$ cat src/rtl/iq_comp_pkg.sv
// Shared types and constants for the adaptive IQ image-rejection compensator.
package iq_comp_pkg;

  localparam logic [1:0] BYPASS = 2'b00;
  localparam logic [1:0] INT_W  = 2'b01;
  localparam logic [1:0] EXT_W  = 2'b10;

  typedef enum logic [2:0] {
    ST_BYP,
    ST_ADAPT,
    ST_SETTLED,
    ST_HOLD,
    ST_EXT
  } state_t;

  // sat_resize(din[IN_W], OUT_W) -> dout[OUT_W]: signed clamp to
  // [-2^(OUT_W-1), 2^(OUT_W-1)-1]; implemented by module iq_comp_sat.

endpackage

$ cat src/rtl/iq_comp_sat.sv
// Signed saturating narrower: clamps a signed IN_W value into OUT_W bits.
module iq_comp_sat #(
  parameter int unsigned IN_W  = 8,
  parameter int unsigned OUT_W = 4
) (
  input  logic signed [IN_W-1:0]  din,
  output logic signed [OUT_W-1:0] dout
);

  localparam logic [OUT_W-1:0] MAX_V = {1'b0, {(OUT_W-1){1'b1}}};
  localparam logic [OUT_W-1:0] MIN_V = {1'b1, {(OUT_W-1){1'b0}}};

  logic [IN_W-OUT_W:0] top_bits;

  // Value fits when every bit from the output MSB upward matches the sign.
  always_comb begin
    top_bits = din[IN_W-1:OUT_W-1];
    if ((&top_bits) || !(|top_bits)) begin
      dout = din[OUT_W-1:0];
    end else if (din[IN_W-1]) begin
      dout = MIN_V;
    end else begin
      dout = MAX_V;
    end
  end

endmodule

$ cat src/rtl/iq_comp_adapt.sv
// Adaptive IQ image-rejection compensator: y = x + W*conj(x)/2^MU_SHIFT with
// LMS-style coefficient tracking, a settle detector and external W replay.
module iq_comp_adapt
  import iq_comp_pkg::*;
#(
  parameter int unsigned IQ_W       = 4,
  parameter int unsigned W_W        = 13,
  parameter int unsigned MU_SHIFT   = 11,
  parameter int unsigned SETTLE_THR = 2,
  parameter int unsigned SETTLE_CNT = 16
) (
  input  logic                   clk,
  input  logic                   RESETn,
  input  logic [1:0]             op_mode,
  input  logic                   freeze_iqcomp,
  input  logic                   in_valid,
  input  logic [IQ_W-1:0]        Ix,
  input  logic [IQ_W-1:0]        Qx,
  input  logic signed [W_W-1:0]  Wr_in,
  input  logic signed [W_W-1:0]  Wj_in,
  output logic                   out_valid,
  output logic signed [IQ_W-1:0] Iy,
  output logic signed [IQ_W-1:0] Qy,
  output logic signed [W_W-1:0]  Wr,
  output logic signed [W_W-1:0]  Wj,
  output logic                   settled
);

  localparam int unsigned PROD_W = W_W + IQ_W;
  localparam int unsigned SUM_W  = PROD_W + 1;
  localparam int unsigned COR_W  = SUM_W + 1;
  localparam int unsigned UPD_W  = W_W + 2 * IQ_W + 2;
  localparam int unsigned DW_W   = W_W + 1;
  localparam int unsigned CNT_W  = $clog2(SETTLE_CNT + 1);
  localparam logic [CNT_W-1:0]       CNT_MAX = CNT_W'(SETTLE_CNT);
  localparam logic signed [DW_W-1:0] THR_P   = DW_W'(SETTLE_THR);
  localparam logic signed [DW_W-1:0] THR_N   = -THR_P;

  state_t                 state_q, state_d;
  logic [CNT_W-1:0]       cnt_q, cnt_d;
  logic                   settled_d, adapting, quiet;
  logic signed [W_W-1:0]  wr_d, wj_d, wr_use, wj_use, wr_upd, wj_upd;
  logic signed [IQ_W-1:0] iy_d, qy_d, is_s, qs_s, iy_sat, qy_sat;
  logic signed [PROD_W-1:0] p_ri, p_jq, p_ji, p_rq;
  logic signed [SUM_W-1:0]  sum_i, sum_q;
  logic signed [COR_W-1:0]  cor_i, cor_q;
  logic signed [UPD_W-1:0]  upd_r, upd_j;
  logic signed [DW_W-1:0]   dwr, dwj;

  // Offset-binary to two's complement by MSB inversion.
  assign is_s = {~Ix[IQ_W-1], Ix[IQ_W-2:0]};
  assign qs_s = {~Qx[IQ_W-1], Qx[IQ_W-2:0]};

  assign wr_use = (op_mode == INT_W) ? Wr : Wr_in;
  assign wj_use = (op_mode == INT_W) ? Wj : Wj_in;

  assign p_ri  = PROD_W'(wr_use) * PROD_W'(is_s);
  assign p_jq  = PROD_W'(wj_use) * PROD_W'(qs_s);
  assign p_ji  = PROD_W'(wj_use) * PROD_W'(is_s);
  assign p_rq  = PROD_W'(wr_use) * PROD_W'(qs_s);
  assign sum_i = SUM_W'(p_ri) + SUM_W'(p_jq);
  assign sum_q = SUM_W'(p_ji) - SUM_W'(p_rq);
  assign cor_i = COR_W'(is_s) + COR_W'(sum_i >>> MU_SHIFT);
  assign cor_q = COR_W'(qs_s) + COR_W'(sum_q >>> MU_SHIFT);

  // Coefficient step is driven by the currently registered outputs.
  assign upd_r = UPD_W'(Wr) - (UPD_W'(Iy) * UPD_W'(Iy) - UPD_W'(Qy) * UPD_W'(Qy));
  assign upd_j = UPD_W'(Wj) - ((UPD_W'(Iy) * UPD_W'(Qy)) <<< 1);

  iq_comp_sat #(.IN_W(COR_W), .OUT_W(IQ_W)) u_sat_iy (.din(cor_i), .dout(iy_sat));
  iq_comp_sat #(.IN_W(COR_W), .OUT_W(IQ_W)) u_sat_qy (.din(cor_q), .dout(qy_sat));
  iq_comp_sat #(.IN_W(UPD_W), .OUT_W(W_W))  u_sat_wr (.din(upd_r), .dout(wr_upd));
  iq_comp_sat #(.IN_W(UPD_W), .OUT_W(W_W))  u_sat_wj (.din(upd_j), .dout(wj_upd));

  assign dwr   = DW_W'(wr_upd) - DW_W'(Wr);
  assign dwj   = DW_W'(wj_upd) - DW_W'(Wj);
  assign quiet = (dwr <= THR_P) && (dwr >= THR_N) && (dwj <= THR_P) && (dwj >= THR_N);

  always_ff @(posedge clk) begin
    if (!RESETn) begin
      state_q   <= ST_BYP;
      cnt_q     <= '0;
      settled   <= 1'b0;
      out_valid <= 1'b0;
      Iy        <= '0;
      Qy        <= '0;
      Wr        <= '0;
      Wj        <= '0;
    end else begin
      state_q   <= state_d;
      cnt_q     <= cnt_d;
      settled   <= settled_d;
      out_valid <= in_valid;
      Iy        <= iy_d;
      Qy        <= qy_d;
      Wr        <= wr_d;
      Wj        <= wj_d;
    end
  end

  always_comb begin
    state_d  = state_q;
    cnt_d    = cnt_q;
    wr_d     = Wr;
    wj_d     = Wj;
    iy_d     = Iy;
    qy_d     = Qy;
    adapting = (state_q == ST_ADAPT) || (state_q == ST_SETTLED);

    if (in_valid) begin
      if ((op_mode == INT_W) || (op_mode == EXT_W)) begin
        iy_d = iy_sat;
        qy_d = qy_sat;
      end else begin
        iy_d = is_s;
        qy_d = qs_s;
      end
    end

    case (op_mode)
      INT_W: begin
        if (freeze_iqcomp) begin
          state_d = ST_HOLD;
        end else begin
          if (in_valid) begin
            wr_d = wr_upd;
            wj_d = wj_upd;
          end
          if (!adapting) begin
            state_d = ST_ADAPT;
            cnt_d   = '0;
          end else if (in_valid) begin
            if (quiet) begin
              if (cnt_q != CNT_MAX) cnt_d = cnt_q + CNT_W'(1);
              if (cnt_d == CNT_MAX) state_d = ST_SETTLED;
            end else begin
              cnt_d   = '0;
              state_d = ST_ADAPT;
            end
          end
        end
      end
      EXT_W: begin
        state_d = ST_EXT;
        if (in_valid) begin
          wr_d = Wr_in;
          wj_d = Wj_in;
        end
      end
      default: begin
        state_d = ST_BYP;
        if (in_valid) begin
          wr_d = '0;
          wj_d = '0;
        end
      end
    endcase

    settled_d = (state_d == ST_SETTLED) || ((state_d == ST_HOLD) && settled);
  end

endmodule

$ cat config.mk
export PLATFORM = asap7
export DESIGN_NAME = iq_comp_adapt
export DESIGN_NICKNAME = d
export VERILOG_FILES = /design/src/rtl/iq_comp_pkg.sv /design/src/rtl/iq_comp_sat.sv /design/src/rtl/iq_comp_adapt.sv
export SDC_FILE = /design/constraint.sdc
export NUM_CORES = 1
export LEC_CHECK = 0
export BUFFER_PORTS_ARGS = -buffer_cell BUFx4_ASAP7_75t_R
export CAP_MARGIN = 20
export CELL_PAD_IN_SITES_DETAIL_PLACEMENT = 1
export CELL_PAD_IN_SITES_GLOBAL_PLACEMENT = 2
export CORE_ASPECT_RATIO = 1.25
export CORE_MARGIN = 1.5
export CORE_UTILIZATION = 25
export CORNER = BC
export DETAILED_ROUTE_END_ITERATION = 6
export GPL_TIMING_DRIVEN = 0
export PLACE_DENSITY = 0.67
export REMOVE_ABC_BUFFERS = 1
export SETUP_SLACK_MARGIN = 15.0
export SLEW_MARGIN = 15
export SYNTH_ARGS = -nofsm -noshare
export SYNTH_HDL_FRONTEND = slang
export SYNTH_HIERARCHICAL = 1
export SYNTH_MINIMUM_KEEP_SIZE = 0
export SYNTH_SLANG_ARGS = --single-unit
$ cat constraint.sdc
# times in ps, capacitances in fF
create_clock -name clk -period 1450 [get_ports clk]
set_clock_uncertainty 10 [all_clocks]
set_input_delay 290 -clock clk [delete_from_list [all_inputs] [get_ports clk]]
set_output_delay 290 -clock clk [all_outputs]
set_load 1 [all_outputs]
==> reports/results.tsv, run 1 <==
metric	value	unit
status	finished clean	
Post-Route Setup TNS	0	ps
Worst path max stage delay	89	ps
share of cells above drive strength 1	36.0	%
Largest delay share family, worst path	adder cells	
Post-Syn Area	212	um^2
slack of the critical path	93.3	ps
Remaining DRCs	0	
CTS Hold Bufs	0	
GRT Overall Usage	6.66	%
Worst-Skew Late Latency	40	ps
worst-path fanout max	23	
Worst R2R Start	Qy[0]	
core footprint	842	um^2
final setup fails	0	
CTS Buf Count	5	
fin crit share	93.6	%
CTS tree	built	
RSZ-0062 raised after global routing	false	
gr ovfl total	0	
clk slew on worst S/H paths	15	ps
Max Clk Rate	737	MHz
Die Ht	35.5	um
Yosys Warn Count	36	
DRT Pass-1 Iters	4	
cells on worst reg2reg path	50	
Yosys reg bits	44	
Final HPWL DP	4.50	mm
antenna fix cells	0	
DRT iter0 DRCs	416	
Max-cap violations	0	
Worst Hold Launch	cnt_q[0]	
routed wl M3	3.25	mm
Worst EP arrival	1375	ps
CTS max path bufs	2	
hold depth	1	
Max Transition Viols Final	0	
setup bufs post-CTS	0	
# port buffers	75	
area of the multi-input gates	173	um^2
Worst Setup End Kind	flop	
slew margin rel.	32.2	%
Die ar.	1030	um^2
Area Growth Syn to Fin	4.29	%
DR WL M4	305	um
GPL Wtd Cong	0.560	
number of clock sinks	44	
Hold Crit Class	flop to flop	
fillers	4584	
flop2flop setup slack	93	ps
H-tree levels	2	
pin count of the biggest net entering global routing	48	
Worst R2R End	cnt_q[0]	
fin nets	2138	
Seq. cell area	12.8	um^2
M2 wire length	2.11	mm
vias per cell	7.20	
sequential area share after synthesis	6.06	%
Initial Util	25.2	%
Final Critical Period	1357	ps
Worst Tran Pin Value	217	ps
WP data required	1468	ps
Rows	120	
Final Hold Viols	0	
vias in the first global route	15800	
Via Count	15800	
critical path startpoint category	flop	
WL/cell	2.61	um
syn avg cell area	0.110	um^2
most used flip-flop cell after synthesis	DFFHQNx1	
CP most frequent cell	FAx1	
Hold EP	cnt_q[0]	
Yosys cell types	49	
Post-Syn Instances	1932	
Critical Setup Path Class	flop to flop	
Die Wd	29.0	um
CP max-delay cell	DFFHQNx1	
worst path bufs/invs	11	
post-route ant nets	0	
first-pass GRT wire length	8.79	mm
Post-synth ARST share	0	%
Ports	76	
Root Buffer Master	BUFx8	
pre-CTS setup slack	83.1	ps
final wirelength	5.74	mm
==> worst max path at each step <==
stage | start | endpoint | cells past startpoint
5_1_grt | Qy[0] | cnt_q[0] | 50
3_5_place_dp | Qy[3] | cnt_q[0] | 50
4_1_cts | Qy[3] | cnt_q[0] | 50
2_1_floorplan | Qy[3] | cnt_q[0] | 50
6_report | Qy[0] | cnt_q[0] | 50
3_3_place_gp | op_mode[1] | Qy[2] | 33
==> flip-flops by register name, summed over array words and instances (netlist names) <==
name       cells
Wj            13
Wr            13
cnt_q          5
Iy             4
Qy             4
state_q        3
out_valid      1
settled        1
==> metal layers <==
| metal | vias to the layer above | part of all wire [%] | track usage, % |
|---|---|---|---|
| M1 | 5706 | - | - |
| M2 | 9497 | 37 | 14.3 |
| M3 | 574 | 57 | 15.9 |
| M4 | 49 | 5.3 | 0.778 |
| M5 | 0 | 1.2 | 0.690 |
| M6 | 0 | 0 | 0 |
| M7 | - | 0 | 0 |
==> placed cells by master (no fill, tap or decap), types with 38 or more instances in the layout <==
| cell type | count |
|---|---|
| DFFHQNx1 | 44 |
| FAx1 | 202 |
| OR3x1 | 44 |
| XOR2x2 | 42 |
| XNOR2x2 | 136 |
| AND4x1 | 38 |
| BUFx4 | 75 |
| MAJx2 | 42 |
| NOR2x1 | 88 |
| OR2x2 | 64 |
| NAND2x1 | 104 |
| AO21x1 | 82 |
| INVx1 | 380 |
| OA211x2 | 63 |
| AND3x1 | 75 |
| AND2x2 | 154 |
==> repair_timing <==
action / 4_1_cts / 5_1_grt
resized for setup: 0 / 1
setup endpoints to repair: 0 / 1
hold endpoints to repair: 0 / 0
==> layout make-up <==
class,count,area share (%)
Clock buffer,8,0.680
Inverter,385,7.67
Multi-Input combinational cell,1382,78.2
Sequential cell,44,5.81
Tap cell,301,3.97
Timing Repair Buffer,78,3.65
==> cells in the mapped netlist, drive strengths merged (5+ instances only) <==
cell type | number | area share, %
OA31 | 5 | 0.52
AND5 | 12 | 0.99
OR2 | 64 | 2.6
OR4 | 38 | 1.9
FA | 202 | 19
AO221 | 37 | 2.5
XOR2 | 42 | 3.2
BUF | 121 | 4.4
INV | 385 | 8.0
NAND2 | 104 | 4.3
AND4 | 38 | 1.8
MAJ | 42 | 2.6
OA21 | 26 | 1.3
AND2 | 154 | 6.4
OA211 | 63 | 3.5
NOR2 | 88 | 3.6
XNOR2 | 140 | 11
DFFHQN | 44 | 6.1
AND3 | 75 | 3.1
OAI21 | 22 | 1.2
AOI21 | 16 | 0.88
AOI211 | 7 | 0.58
OR3 | 47 | 2.0
AOI221 | 5 | 0.48
AO21 | 110 | 4.7
AO22 | 9 | 0.56
==> logic make-up after synthesis <==
logic type	Yosys count	synth area share, %
AO/OA/AOI/OAI	324	18.2
flip-flops	44	6.06
buffers and inverters	506	12.4
adder cells (fa/ha/maj)	244	22.1
AND/OR/NAND/NOR	632	27.6
XOR/XNOR	182	13.8
==> stage by stage <==
stage	util [%]	hold WS [ps]	cell area [um^2]	std cells
3_5_place_dp	26.1	35.4	219	2190
2_1_floorplan	-	32.9	203	1811
3_3_place_gp	26.0	35.1	219	2187
6_report	26.3	35.6	221	2198
4_1_cts	26.3	35.8	221	2198
5_1_grt	26.3	38.1	221	2198
==> worst reg2reg max path: cells and delay by family (launching register included) <==
family / cells / stage delay, ps
flops: 1 / 89
fa+ha+maj: 20 / 535
simple gates: 9 / 290
compound gates: 10 / 264
buf+inv: 11 / 159
Power of run 1 is not shown: default switching activity piles up to over one toggle a cycle in this logic, so the estimate is an artifact.
==> run 2, diff against run 1 <==
--- a/config.mk
+++ b/config.mk
@@ -6,4 +6,5 @@
 export NUM_CORES = 1
 export LEC_CHECK = 0
+export ABC_AREA = 1
 export BUFFER_PORTS_ARGS = -buffer_cell BUFx4_ASAP7_75t_R
 export CAP_MARGIN = 20
@@ -16,5 +17,5 @@
 export DETAILED_ROUTE_END_ITERATION = 6
 export GPL_TIMING_DRIVEN = 0
-export PLACE_DENSITY = 0.67
+export PLACE_DENSITY = 0.68
 export REMOVE_ABC_BUFFERS = 1
 export SETUP_SLACK_MARGIN = 15.0
==> constraint.sdc (replaced) <==
# times in ps, capacitances in fF
create_clock -name clk -period 1450 [get_ports clk]
set_clock_uncertainty 10 [all_clocks]
set_input_delay 0 -clock clk [delete_from_list [all_inputs] [get_ports clk]]
set_output_delay 0 -clock clk [all_outputs]
set_load 1 [all_outputs]
==> run 2 against run 1 <==
Against the previous run:
- die area is 5.4% higher
- register-to-register slack gained 56 ps
- first-iteration DRC count fell by 42%
- largest cell class unchanged
- core utilization increased by 0.50 points
- fmax rose by 4.3%
- critical path depth increased by 9
==> reports/results.tsv, run 2 <==
metric	value	unit	change
CP max-delay cell	DFFHQNx1		
Max Transition Viols Final	0		unchanged
hold depth	3		+2
hold_ws	4.80	ps	-30.8 ps
setup bufs post-CTS	0		unchanged
flop2flop setup slack	150	ps	+56 ps
most numerous cell in the Yosys netlist	INVx1		
sequential area share after synthesis	5.72	%	-0.34 points
RSZ-0062 raised after global routing	false		
CTS Buf Count	5		unchanged
CTS Hold Bufs	38		+38
Final Hold Viols	0		unchanged
Hold Crit Class	input pin to flop		
CTS tree	built		
Post-synth ARST share	0	%	unchanged
Worst R2R Start	Qy[3]		
share of the synthesized area in the top cell type	18.4	%	-1.1 points
Worst path max stage delay	77	ps	-13 ps
Rows	123		+2.5%
Top Registers	Wj x13, Wr x13, cnt_q x5		
DR WL M4	210	um	-31%
Yosys reg bits	44		unchanged
area leader, netlist	FAx1		
Die Wd	29.8	um	+2.6%
Post-Route Setup TNS	0	ps	unchanged
Worst EP arrival	1323	ps	-52 ps
cells on worst reg2reg path	59		+18%
number of clock sinks	44		unchanged
DRT Pass-1 Iters	4		unchanged
M2 wire length	2.17	mm	+2.7%
status	finished clean		
fin crit share	89.7	%	-3.9 points
GRT Overall Usage	6.11	%	-0.54 points
Die ar.	1090	um^2	+5.4%
Max Clk Rate	769	MHz	+4.3%
crit path launch	Qy[3]		
final wirelength	5.49	mm	-4.3%
CTS max path bufs	2		unchanged
WP data required	1473	ps	+4 ps
largest cells by area after synthesis	FAx1 18%, NOR2x1 11%, XOR2x2 11%		
most used flip-flop cell after synthesis	DFFHQNx1		
Max-cap violations	0		unchanged
Root Buffer Master	BUFx8		
Yosys cell types	46		-6.1%
Worst R2R End	state_q[1]		
CP most frequent cell	FAx1		
worst-path fanout max	22		-4.3%
critical path startpoint category	flop		
Final Critical Period	1300	ps	-56.3 ps
Hold EP	cnt_q[3]		
# port buffers	75		unchanged
antenna fix cells	0		unchanged
most common cell after layout, fill and taps aside	INVx1		
H-tree levels	2		unchanged
Area Growth Syn to Fin	6.05	%	
Ports	76		unchanged
Via Count	15700		-1.0%
most frequent cells in the layout	462 x INVx1, 275 x NOR2x1, 202 x FAx1		
routed wl M3	3.05	mm	-6.1%
Resize count post-CTS	0		unchanged
share of cells above drive strength 1	27.7	%	-8.3 points
vias in the first global route	16200		+2.4%
Worst Hold Launch	RESETn		
Yosys Warn Count	36		unchanged
Die Ht	36.5	um	+2.7%
Critical Setup Path Class	flop to flop		
Worst Setup End Kind	flop		
pin count of the biggest net entering global routing	46		-4.2%
slew margin rel.	41.8	%	+9.5 points
Remaining DRCs	0		unchanged
post-route ant nets	0		unchanged
Post-Syn Area	224	um^2	+5.9%
Post-Syn Instances	2109		+9.2%
clk slew on worst S/H paths	16	ps	about the same
DRT iter0 DRCs	242		-42%
gr ovfl total	0		unchanged
WL/cell	2.24	um	-14%
Final HPWL DP	4.60	mm	+2.1%
fin nets	2383		+11%
first-pass GRT wire length	8.61	mm	-2.1%
final setup fails	0		unchanged
Worst Tran Pin Value	186	ps	-30.5 ps
core footprint	889	um^2	+5.7%
GPL Wtd Cong	0.555		-0.89%
syn avg cell area	0.106	um^2	-3.0%
Worst-Skew Late Latency	41	ps	about the same
vias per cell	6.39		-11%
Initial Util	25.2	%	+0.053 points
Post-synth top cells	462 x INVx1, 275 x NOR2x1, 202 x FAx1, 191 x NAND2x1, 149 x XOR2x2		
[run 2: cell types whose count changed in the layout (fill, tap and decap cells not counted), sizes merged, moves of 44 or more]
| cell | before | now |
|---|---|---|
| BUF | 86 | 130 |
| NAND2 | 104 | 234 |
| OAI21 | 22 | 92 |
| INV | 385 | 477 |
| XOR2 | 42 | 152 |
| OR2 | 64 | 13 |
| NOR2 | 88 | 292 |
| XNOR2 | 140 | 26 |
| AND3 | 75 | 27 |
[run 2: cells by family after synthesis]
logic type	synth area share, %
DFF	5.72
xor gates and xnor gates	12.7
AOI/OAI and AO/OA	17.9
and+or+nand+nor	31.6
buffers and inverters	13.2
adders and majority gates	18.8
[run 2: layer usage]
metal  GRT usage, %  part of all wire, %
M2             13.4                   40
M3             14.3                   56
M4            0.686                  3.8
M5            0.675                  1.0
M6                0                    0
M7                0                    0
[run 2: worst max-delay path: cells and delay by family, from the launching register on]
kind                       cells  cell delay [ps]
xor gates and xnor gates       1               28
adders and majority gates     14              350
DFF                            1               77
AOI/OAI and AO/OA             13              269
and+or+nand+nor               18              315
buffers and inverters         13              217
[run 2: stage by stage]
stage / setup WS [ps] / area (um^2) / cells / utilization (%)
final: 150 / 238 / 2450 / 26.8
after global routing: 75.5 / 238 / 2450 / 26.8
after CTS: 142 / 238 / 2450 / 26.8
after detailed placement: 143 / 234 / 2404 / 26.3
after global placement: 88.7 / 233 / 2394 / 26.1
after floorplan: 213 / 216 / 2011 / -
[run 2: worst max path at each step]
stage	end	slack, ps	depth (start not counted)
2_1_floorplan	cnt_q[3]	213	53
3_3_place_gp	cnt_q[3]	89	53
3_5_place_dp	cnt_q[3]	143	58
4_1_cts	settled	142	59
5_1_grt	state_q[1]	76	58
6_report	state_q[1]	150	59
[run 2: final cells by class]
class | instances | area [um^2]
timing repair buffer | 123 | 11.9
sequential | 44 | 12.8
inverter | 476 | 21.2
tap | 308 | 8.98
clock inverter | 1 | 0.0729
multi-input combinational | 1491 | 182
fill | 4977 | 652
clock buffer | 7 | 1.11
Power of run 2 is left out for the same reason.
==> run 3, diff against run 2 <==
Settings changed: CORE_UTILIZATION 25 to 40, PLACE_DENSITY 0.68 to 0.85.
==> run 3 against run 2 <==
Against the previous run:
- the flow now finishes with violations (negative hold slack)
- sequential share of layout area is 0.071 points higher
- global-route usage grew 2.7 points
- count of clock-buffer cells in the layout unchanged
- setup slack lost 12 ps
- wire length decreased by 6.6%
- sequential cell count did not move
- hold slack lost 5.5 ps
- cell count shrank 4.6%
==> reports/results.tsv, run 3 (synthesis gave the netlist of run 2 again) <==
metric	value	unit	change
Worst Setup End Kind	flop		
CTS tree	built		
# port buffers	75		unchanged
Final HPWL DP	4.22	mm	-8.1%
core footprint	554	um^2	-38%
fillers	3798		-24%
vias per cell	6.81		+6.5%
Root Buffer Master	BUFx8		
fin crit share	90.5	%	+0.86 points
RSZ-0062 raised after global routing	false		
Max-cap violations	0		unchanged
H-tree levels	2		unchanged
Die ar.	713	um^2	-34%
failing checks	negative hold slack		
setup bufs post-CTS	0		unchanged
Worst EP arrival	1337	ps	+14 ps
Initial Util	40.5	%	+15 points
Area Growth Syn to Fin	4.67	%	
Resize count post-CTS	0		unchanged
most frequent cells in the layout	462 x INVx1, 275 x NOR2x1, 202 x FAx1		
CP max-delay cell	DFFHQNx1		
area of the multi-input gates	182	um^2	unchanged
flop2flop setup slack	137	ps	-12 ps
fin nets	2384		+0.042%
pin count of the biggest net entering global routing	46		unchanged
final setup fails	0		unchanged
WL/cell	2.19	um	-2.1%
Worst-Skew Late Latency	41	ps	about the same
status	finished, violations left		
Die Wd	24.2	um	-19%
DRT Pass-1 Iters	4		unchanged
Critical Setup Path Class	flop to flop		
critical path startpoint category	flop		
Hold Crit Class	input pin to flop		
Critical Path Sink	state_q[1]		
most common cell after layout, fill and taps aside	INVx1		
cells on worst reg2reg path	60		+1.7%
Worst R2R Start	Qy[3]		
Rows	97		-21%
antenna fix cells	0		unchanged
Die Ht	29.5	um	-19%
Worst R2R End	state_q[1]		
vias in the first global route	16200		-0.049%
share of cells above drive strength 1	27.8	%	+0.034 points
Final Critical Period	1313	ps	+12.5 ps
CTS max path bufs	2		unchanged
Final Hold Viols	1		+1
crit path launch	Qy[3]		
worst-path fanout max	22		unchanged
Via Count	15900		+1.6%
Seq. cell area	12.8	um^2	unchanged
final wirelength	5.13	mm	-6.6%
Remaining DRCs	0		unchanged
gr ovfl total	0		unchanged
GRT Overall Usage	8.81	%	+2.7 points
Post-Route Setup TNS	0	ps	unchanged
CTS Buf Count	5		unchanged
Max Clk Rate	762	MHz	-0.95%
Worst path max stage delay	75	ps	-2 ps
Top Registers	Wj x13, Wr x13, cnt_q x5		
post-route ant nets	0		unchanged
hold_ws	-0.730	ps	-5.52 ps
slew margin rel.	43.0	%	+1.2 points
CTS Hold Bufs	39		+2.6%
Worst Tran Pin Value	182	ps	-3.97 ps
WP data required	1475	ps	+2 ps
DP Area	231	um^2	-1.4%
clk slew on worst S/H paths	16	ps	about the same
first-pass GRT wire length	8.18	mm	-4.9%
DRT iter0 DRCs	297		+23%
CP most frequent cell	FAx1		
number of clock sinks	44		unchanged
GPL Wtd Cong	0.569		+2.5%
fin util	42.4	%	+16 points
Ports	76		unchanged
Max Transition Viols Final	0		unchanged
post-route cell area	235	um^2	-1.3%
## run 3: through the flow
| step | worst slack [ps] | cells |
|---|---|---|
| after global placement | 95.5 | 2280 |
| final | 137 | 2337 |
| after floorplan | 213 | 2011 |
| after global routing | 79.3 | 2337 |
| after CTS | 136 | 2337 |
| after detailed placement | 146 | 2290 |
## run 3: per-layer routing
layer / routed length [um] / vias up / global-route usage [%] / share of wire [%]
M6: 0 / 0 / 0 / 0
M4: 288 / 68 / 0.974 / 5.6
M1: - / 5999 / - / -
M5: 72 / 0 / 1.05 / 1.4
M3: 2900 / 615 / 21.1 / 57
M2: 1870 / 9227 / 18.8 / 36
M7: 0 / - / 0 / 0
## run 3: cell type report
| cell class | instances | share of cell area (%) |
|---|---|---|
| Clock inverter | 1 | 0.0310 |
| Inverter | 476 | 9.03 |
| Timing Repair Buffer | 124 | 5.11 |
| Sequential cell | 44 | 5.46 |
| Clock buffer | 7 | 0.503 |
| Tap cell | 194 | 2.41 |
| Multi-Input combinational cell | 1491 | 77.5 |
## run 3: worst min-delay path by stage
stage / startpoint / slack (ps) / cells after the start / end
CTS: RESETn / 0.6 / 3 / cnt_q[3]
finish: RESETn / -0.7 / 3 / cnt_q[3]
floorplan: RESETn / -11 / 2 / cnt_q[0]
global route: RESETn / 2 / 3 / cnt_q[3]
detailed placement: freeze_iqcomp / 15 / 3 / state_q[1]
global placement: freeze_iqcomp / 15 / 3 / state_q[1]
## run 3: worst max-delay path, delay by kind of cell (launching register included)
family / cells / cell delay [ps]
flops: 1 / 75
simple gates: 18 / 318
fa+ha+maj: 14 / 353
xor+xnor: 1 / 28
buf+inv: 14 / 228
compound gates: 13 / 272
Power of run 3 is left out for the same reason.
